**src/rtl/clock_set_controller.sv**
```systemverilog
// Button-driven editor for the running time and four alarm slots.
//
// The user selects a target (time or alarm 0..3) and then edits hours, minutes
// and, for the time only, seconds. All editing happens in a BCD shadow
// register. A commit copies the shadow into the time or alarm outputs and
// raises a strobe for SET_HOLD cycles. Alarm values are kept in a local table,
// so an alarm edit starts from the value last committed for that slot.
//
// Ports:
//   clk, rst       system clock and synchronous active-high reset
//   btn_mode       enter edit from idle; abort while editing (one-cycle pulse)
//   btn_next       confirm target or field and advance (one-cycle pulse)
//   btn_inc        step the selected target or field (one-cycle pulse)
//   cur_time       live packed 24h time, sampled when a time edit begins
//   stime          last committed time value
//   sam_pm         tied low; hours are always issued in 24h form
//   set_time       time commit strobe, high for SET_HOLD cycles
//   set_alarm      alarm commit strobe, high for SET_HOLD cycles
//   alarm_id       alarm slot being edited or committed
//   stime_alarm    last committed alarm value, seconds always zero
//   editing        high whenever the sequencer is not idle
//   edit_field     one-hot {H,M,S} of the field under edit
//   timeout        one-cycle pulse when an edit is dropped for inactivity
//
// Packed layout: [3:0]s0 [6:4]s1 [10:7]m0 [13:11]m1 [17:14]h0 [19:18]h1.

module clock_set_controller #(
  parameter int unsigned TIMEOUT_CYCLES = 20,
  parameter int unsigned SET_HOLD       = 4
) (
  input  logic        clk,
  input  logic        rst,
  input  logic        btn_mode,
  input  logic        btn_next,
  input  logic        btn_inc,
  input  logic [19:0] cur_time,
  output logic [19:0] stime,
  output logic        sam_pm,
  output logic        set_time,
  output logic        set_alarm,
  output logic [1:0]  alarm_id,
  output logic [19:0] stime_alarm,
  output logic        editing,
  output logic [2:0]  edit_field,
  output logic        timeout
);

  localparam int unsigned IdleW = $clog2(TIMEOUT_CYCLES + 1);
  localparam int unsigned HoldW = $clog2(SET_HOLD + 1);
  localparam logic [IdleW-1:0] IdleLast = IdleW'(TIMEOUT_CYCLES - 1);
  localparam logic [HoldW-1:0] HoldLast = HoldW'(SET_HOLD - 1);

  typedef enum logic [2:0] {
    StIdle,
    StSelTarget,
    StEditH,
    StEditM,
    StEditS,
    StCommit
  } state_e;

  state_e           state_q;
  logic [2:0]       target_q;     // 0 = time, 1..4 = alarm 0..3
  logic [19:0]      shadow_q;
  logic [19:0]      alarm_tbl_q [4];
  logic [IdleW-1:0] idle_cnt_q;
  logic [HoldW-1:0] hold_cnt_q;
  logic [19:0]      stime_q;
  logic [19:0]      stime_alarm_q;
  logic [1:0]       alarm_id_q;
  logic             set_time_q;
  logic             set_alarm_q;
  logic             timeout_q;

  // BCD hour step over 00..23. Any 2x hour at or above 23 wraps to 00.
  function automatic logic [5:0] hour_inc(input logic [5:0] h);
    logic [1:0] tens;
    logic [3:0] ones;
    tens = h[5:4];
    ones = h[3:0];
    if (tens == 2'd2 && ones >= 4'd3) return 6'h00;
    if (ones >= 4'd9) return {tens + 2'd1, 4'd0};
    return {tens, ones + 4'd1};
  endfunction

  // BCD step over 00..59, shared by minutes and seconds.
  function automatic logic [6:0] sexa_inc(input logic [6:0] v);
    logic [2:0] tens;
    logic [3:0] ones;
    tens = v[6:4];
    ones = v[3:0];
    if (ones >= 4'd9) begin
      if (tens >= 3'd5) return 7'h00;
      return {tens + 3'd1, 4'd0};
    end
    return {tens, ones + 4'd1};
  endfunction

  logic       any_btn;
  logic       in_edit;
  logic       idle_expire;
  logic       abort;
  logic [1:0] sel_slot;
  logic [19:0] alarm_val;

  always_comb begin
    any_btn     = btn_mode | btn_next | btn_inc;
    in_edit     = (state_q == StSelTarget) || (state_q == StEditH) ||
                  (state_q == StEditM) || (state_q == StEditS);
    // Expiry only counts when no button arrived this cycle; a press wins.
    idle_expire = in_edit && !any_btn && (idle_cnt_q == IdleLast);
    abort       = btn_mode || idle_expire;
    sel_slot    = 2'(target_q - 3'd1);
    alarm_val   = {shadow_q[19:7], 7'd0};
  end

  always_ff @(posedge clk) begin
    if (rst) begin
      state_q       <= StIdle;
      target_q      <= '0;
      shadow_q      <= '0;
      idle_cnt_q    <= '0;
      hold_cnt_q    <= '0;
      stime_q       <= '0;
      stime_alarm_q <= '0;
      alarm_id_q    <= '0;
      set_time_q    <= 1'b0;
      set_alarm_q   <= 1'b0;
      timeout_q     <= 1'b0;
      for (int i = 0; i < 4; i++) alarm_tbl_q[i] <= '0;
    end else begin
      timeout_q <= idle_expire;

      // Inactivity counter: cleared by any press and on every state entry
      // (all entries into editing states are press-driven).
      if (in_edit && !any_btn && !idle_expire) begin
        idle_cnt_q <= idle_cnt_q + 1'b1;
      end else begin
        idle_cnt_q <= '0;
      end

      unique case (state_q)
        StIdle: begin
          if (btn_mode) begin
            state_q  <= StSelTarget;
            target_q <= '0;
          end
        end

        StSelTarget: begin
          if (abort) begin
            state_q <= StIdle;
          end else if (btn_next) begin
            if (target_q == 3'd0) begin
              shadow_q <= cur_time;
            end else begin
              shadow_q   <= alarm_tbl_q[sel_slot];
              alarm_id_q <= sel_slot;
            end
            state_q <= StEditH;
          end else if (btn_inc) begin
            target_q <= (target_q >= 3'd4) ? 3'd0 : target_q + 3'd1;
          end
        end

        StEditH: begin
          if (abort) begin
            state_q <= StIdle;
          end else if (btn_next) begin
            state_q <= StEditM;
          end else if (btn_inc) begin
            shadow_q[19:14] <= hour_inc(shadow_q[19:14]);
          end
        end

        StEditM: begin
          if (abort) begin
            state_q <= StIdle;
          end else if (btn_next) begin
            if (target_q == 3'd0) begin
              state_q <= StEditS;
            end else begin
              // Alarms have no seconds field: commit straight from minutes.
              state_q                 <= StCommit;
              shadow_q[6:0]           <= '0;
              alarm_tbl_q[alarm_id_q] <= alarm_val;
              stime_alarm_q           <= alarm_val;
              set_alarm_q             <= 1'b1;
              hold_cnt_q              <= '0;
            end
          end else if (btn_inc) begin
            shadow_q[13:7] <= sexa_inc(shadow_q[13:7]);
          end
        end

        StEditS: begin
          if (abort) begin
            state_q <= StIdle;
          end else if (btn_next) begin
            state_q    <= StCommit;
            stime_q    <= shadow_q;
            set_time_q <= 1'b1;
            hold_cnt_q <= '0;
          end else if (btn_inc) begin
            shadow_q[6:0] <= sexa_inc(shadow_q[6:0]);
          end
        end

        StCommit: begin
          // Buttons are ignored; the strobe covers exactly SET_HOLD cycles.
          if (hold_cnt_q == HoldLast) begin
            state_q     <= StIdle;
            set_time_q  <= 1'b0;
            set_alarm_q <= 1'b0;
            hold_cnt_q  <= '0;
          end else begin
            hold_cnt_q <= hold_cnt_q + 1'b1;
          end
        end

        default: begin
          state_q     <= StIdle;
          set_time_q  <= 1'b0;
          set_alarm_q <= 1'b0;
        end
      endcase
    end
  end

  always_comb begin
    stime       = stime_q;
    sam_pm      = 1'b0;
    set_time    = set_time_q;
    set_alarm   = set_alarm_q;
    alarm_id    = alarm_id_q;
    stime_alarm = stime_alarm_q;
    timeout     = timeout_q;
    editing     = (state_q != StIdle);
    edit_field  = 3'b000;
    unique case (state_q)
      StEditH: edit_field = 3'b100;
      StEditM: edit_field = 3'b010;
      StEditS: edit_field = 3'b001;
      default: edit_field = 3'b000;
    endcase
  end

endmodule

```
**config.mk**
```make
export PLATFORM = asap7
export DESIGN_NAME = clock_set_controller
export DESIGN_NICKNAME = d
export VERILOG_FILES = /design/src/rtl/clock_set_controller.sv
export SDC_FILE = /design/constraint.sdc
export NUM_CORES = 1
export LEC_CHECK = 0
export ABC_CLOCK_PERIOD_IN_PS = 475
export BUFFER_PORTS_ARGS = -buffer_cell BUFx3_ASAP7_75t_R
export CAP_MARGIN = 20
export CORE_UTILIZATION = 45
export CORNER = WC
export CTS_CLUSTER_DIAMETER = 40
export DETAILED_ROUTE_END_ITERATION = 6
export PLACE_DENSITY = 0.66
export SLEW_MARGIN = 0
export SYNTH_ARGS = -nofsm -noshare
export SYNTH_HDL_FRONTEND = slang
export SYNTH_SLANG_ARGS = --single-unit
export TNS_END_PERCENT = 10
```
**constraint.sdc**
```tcl
# times in ps, capacitances in fF
create_clock -name clk -period 475 [get_ports clk]
set_input_delay 23.75 -clock clk [delete_from_list [all_inputs] [get_ports clk]]
set_output_delay 23.75 -clock clk [all_outputs]
set_load 0.5 [all_outputs]
```
* Word-level counts from Yosys, hierarchy flattened
Memory sizes are Yosys's and may differ from the RTL's. Index checks and enable logic that the tools add are counted.
Cells by class: add/subtract/negate cells 10, $mul 0, bitwise operators 7, equality and inequality tests 33, reductions and logical operators 36, order comparisons 7, shift-type cells 0, div/mod/pow operators 0, mux-type cells 113
Operators with widths (count):
- 2-to-1 mux 7 bit | 15
- 2-to-1 mux 3 bit | 21
- 2-to-1 mux 20 bit | 3
- 2-to-1 mux 1 bit | 55
- 2-to-1 mux 6 bit | 7
- inequality test 2 bit, second input constant | 18
- AND reduction 6 bit | 4
- case mux 7 bit (3 select lines) | 1
- case mux 3 bit (3 select lines) | 2
- case mux 3 bit (6 select lines) | 1
- 2-to-1 mux 14 bit | 1
- case mux 7 bit (2 select lines) | 1
- AND reduction 7 bit | 2
- 2-to-1 mux 13 bit | 1
- OR reduction 13 bit | 1
- adder 3 x 1 -> 3 bit, second input constant | 4
- adder 4 x 1 -> 4 bit, second input constant | 3
- greater-or-equal comparator 4 bit, second input constant | 3
- inequality test 3 bit, second input constant | 4
- case mux 6 bit (2 select lines) | 1
- AND reduction 4 bit | 3
- AND reduction 10 bit | 1
- AND reduction 5 bit | 2
- equality test 3 x 2 -> 1 bit, second input constant | 3
- other kinds (26) | 49
Storage, ports and cells: memories 1, bits in writable memories 52, memory bits (read-only) 0, logic and storage cells 223, bits in registers 72, bits in latches 0, output and inout bits 50
Memory list:
- alarm_tbl_q | words 4, width 13, rd ports 1, clocked after Yosys merged registers in 0, write ports 4, RTL line 65 | logic [19:0] alarm_tbl_q [4];

* Depth between registers and ports, before layout
word-level depth 22, gate-level depth with buffers 9, gate-level depth less buffers 7

* Worst setup path before layout
Ideal clock, no wire load.
path kind register -> register, start point reg state_q[1], end point reg shadow_q[0], library setup time 8.5 ps, arrival 443.0 ps, slack 23.6 ps, clock period less this slack 451.4 ps, cell stages (with the launch flop) 8, data required time 466.5 ps, cells stage by stage DFFHQNx1 > NAND2x2 > XNOR2x2 > AO31x2 > OR3x1 > AO221x1 > OA211x2 > BUFx2
Between the ends: longest elaborated chain between the ends 9
Ends and longest elaborated chain:
- start: declaration | RTL line 62 | state_e state_q;
- start signal: assignment | RTL line 119 | state_q <= StIdle;
- start signal: assignment | RTL line 145 | state_q <= StSelTarget;
- start signal: assignment | RTL line 152 | state_q <= StIdle;
- equality test 3 x 1 -> 1 bit / equality test 3 x 2 -> 1 bit (equally long branches) | RTL line 108, 142
- logical OR 1 bit (2 in a row) | RTL line 108 | in_edit = (state_q == StSelTarget) || (state_q == StEditH) ||
- logical OR 1 bit | RTL line 109 | (state_q == StEditM) || (state_q == StEditS);
- logical AND 1 bit (2 in a row) | RTL line 111 | idle_expire = in_edit && !any_btn && (idle_cnt_q == IdleLast);
- logical OR 1 bit | RTL line 112 | abort = btn_mode || idle_expire;
- inequality test 2 bit (no line)
- AND reduction 9 bit (no line)
- end signal: assignment | RTL line 155 | shadow_q <= cur_time;
- end signal: assignment | RTL line 157 | shadow_q <= alarm_tbl_q[sel_slot];
- end signal: assignment | RTL line 205 | shadow_q[6:0] <= sexa_inc(shadow_q[6:0]);
- end: declaration | RTL line 64 | logic [19:0] shadow_q;
Several ways; a longest one is shown, not always the timed one. A chain may end at the register's enable or synchronous reset.

* Worst setup path in the final report
start point reg state_q[0], end point reg shadow_q[2]
The elaborated chain is that of the path after synthesis.

==> flow_summary.toml <==
[outcome]
status = "finished clean"

[drt]
drtPass1Iterations = 4
wl_m3_um = 973
routed_wl_um = 2010
avgViaCountPerCell = 7.47
drc = 0
ant_nets = 0
vias = 6996
wl_m2_um = 802
drt-wirelength-per-cell_um = 2.15
wl_m4_um = 190
drt_iter0_markers = 188

[yosys]
yosysUniqueCellTypes = 41
yosysWarnings = 1
synth_area_per_cell_um2 = 0.126
ys_seq_elements = 124
netlist_area_um2 = 94.9
netlist_instances = 755
seq_area_frac_synth_pct = 38.1

[cts]
clk_latency_ps = 124
cts_tree = "built"
clock-sinks = 124
clockBufferDepth = 2
cts_made_buffers = 17
cts.clk_slew.worst_paths_ps = 24
clock-root-buffer = "BUFx4"
htreeDepth = 4

[critical_path]
critPathLaunchType = "register"
worstSetupPathType = "reg2reg"
cpMaxStageDelayCell = "DFFHQNx2"
path_cells = "OR3x2 -> BUFx3 -> AND3x1 -> AO32x1 -> OR2x2 -> OA211x2"
cp.required_ps = 587
critPathMaxFanout = 13
worst_setup_path_end_kind = "register"
cp.arrival_ps = 569
cpPeakStageDelay_ps = 122

[timing]
grt_setup_unrepaired = "no"
timing.fmax_mhz = 2190
slew_viol_final = 0
finalCritPeriodShare_pct = 96.1
tns_ps = 0
hold_viol = 0
fin_crit_ps = 457
finalSetupViolations = 0
clock_skew_ps = 9.16
tightestPinTransition_ps = 217
relSlewSlack_pct = 32.3

[die]
die_area_um2 = 273
start_util_pct = 45.8
num_io_pins = 75
dieHeight_um = 16.5
row_count = 53
die_width_um = 16.5
design.core.area_um2 = 207

[placement]
gp_congestion = 0.588
place_area_um2 = 99.3
hpwl_um = 1480
port_buffers = 66

[final_layout]
n_fill_cell = 1062
design_area_um2 = 109
n_antenna_cell = 0
drive_above_1_share_pct = 38.2
nets = 842
synthToLayoutAreaGrowth_pct = 14.5

[grt]
grtUsageTotal_pct = 9.10
grt_pass1_vias = 6412
grt_max_degree = 51
grt_pass1_wl_um = 3160
grt_overflow = 0

[job]
drv_cap = 0

[worst_hold_path]
hold_path.class = "in2reg"

[pwr]
vdd_drop_max_mv = 2.46
power_density_nw_per_um2 = 6460
p_leak_nw = 1510
==> path summary, 6_finish.rpt <==
path | from | slack (ps) | to | cells past startpoint
setup / recovery | state_q[0] | 18 | shadow_q[2] | 6
hold / removal | cur_time[18] | 7 | shadow_q[18] | 5
setup reg to reg | state_q[0] | 18 | shadow_q[2] | 6
hold reg to reg | alarm_tbl_q[3][11] | 77 | alarm_tbl_q[3][11] | 1
==> cells by family (layout without fill, tap and decap cells) <==
logic type,Yosys count,count (layout),share of synthesized area [%]
compound gates,249,249,30.2
flops,124,124,38.1
other cells,1,8,0.0461
buf+inv,183,251,12.1
xor+xnor,8,8,1.35
simple gates,190,190,18.2
==> cell usage in the layout (no fill, tap or decap), drive strengths merged <==
master	instances
DFFHQN	124
OA22	3
BUF	156
XNOR2	5
OR4	7
AO21	61
OA211	62
INV	89
OR3	63
OAI21	51
CKINVDC	6
TIELO	8
OA21	15
AO221	2
OAI22	27
AO31	1
NAND3	1
OR5	1
AND3	22
XOR2	3
OA33	1
AOI22	1
NAND2	26
AND5	2
AND2	21
OR2	20
AO32	13
AND4	7
NOR2	20
AOI211	8
AOI21	4
==> synth_stat cells <==
library cell	count	share of area, %
AO221x1	2	0.31
BUFx2	89	6.8
NOR2x1	20	1.8
BUFx3	5	0.46
AO31x2	1	0.25
AOI22x1	1	0.15
NAND3x1	1	0.17
XNOR2x2	5	0.84
OAI22x1	27	4.1
INVx4	1	0.092
OA33x2	1	0.15
AO21x1	61	5.6
BUFx6f	4	0.61
XOR2x2	3	0.51
OA22x2	3	0.46
TIELOx1	1	0.046
OR3x1	59	5.4
OR5x1	1	0.12
OA21x2	15	1.6
AO32x1	13	1.6
AOI21x1	4	0.49
AND4x2	1	0.12
NAND2x1	24	2.2
AND3x1	21	1.9
BUFx4f	2	0.25
AND2x2	21	1.9
OAI21x1	51	6.3
AND5x1	2	0.25
INVx1	79	3.6
OR3x2	4	0.43
AOI211x1	8	1.5
NAND2x2	2	0.31
INVx5	1	0.11
DFFHQNx1	124	38
AND3x4	1	0.22
OA211x2	62	7.6
INVx2	1	0.061
OR4x1	7	0.75
INVx3	1	0.077
AND4x1	6	0.65
OR2x2	20	1.8
==> critical path, delay by kind of cell (launching register included) <==
kind,cells,cell delay (ps)
AND/OR/NAND/NOR,3,162
flip-flops,1,122
AO/OA/AOI/OAI,2,107
buffers and inverters,1,53
==> layer usage <==
layer  GRT usage (%)  up-vias  share of wire [%]
M1                 -     2715                  -
M2              21.7     3829                 40
M3              17.9      405                 48
M4              2.83       47                9.5
M5              1.94        0                2.1
M6                 0        0                  0
M7                 0        -                  0
==> power by group <==
part	internal (W)	switching (W)
Combinational	0.0000691	0.0000803
Sequential	0.000257	0.00000794
Clock	0.000166	0.000121
==> per-stage QoR <==
stage / setup slack, ps / hold WS [ps] / std cells / util (%) / power (W)
after floorplan: 23.6 / 54.9 / 762 / - / 0.000395
after global placement: 14.8 / 64.9 / 874 / 48.0 / 0.000414
after detailed placement: 9.43 / 65.1 / 874 / 48.0 / 0.000416
after CTS: 3.55 / 2.69 / 934 / 52.4 / 0.000702
after global routing: 0.887 / 0.329 / 936 / 52.5 / 0.000720
final: 18.3 / 6.51 / 936 / 52.5 / 0.000703
==> registers in the layout, indices dropped and copies added, names as in the netlist <==
signal / cells
alarm_id: 2
alarm_tbl_q: 52
hold_cnt_q: 3
idle_cnt_q: 5
set_alarm: 1
set_time: 1
shadow_q: 20
state_q: 3
stime: 20
stime_alarm: 13
target_q: 3
timeout: 1
==> area by class of cell <==
type,count,area (um2),share of cell area [%]
Multi-Input combinational cell,447,47.2,43.4
Sequential cell,124,36.2,33.3
Timing Repair Buffer,136,11.1,10.2
Clock buffer,20,4.32,3.97
Inverter,83,3.82,3.51
Tap cell,106,3.09,2.84
Clock inverter,12,2.67,2.45
Tie cell,8,0.350,0.322
==> what timing repair did <==
action | CTS | global route
hold buffers | 25 | 0
setup endpoints to repair | 5 | 30
hold endpoints to repair | 24 | 0
pin swaps | 1 | 0
setup buffers | 3 | 2
gates cloned | 0 | 0
resized for setup | 6 | 4
(Power assumes the default switching activity.)
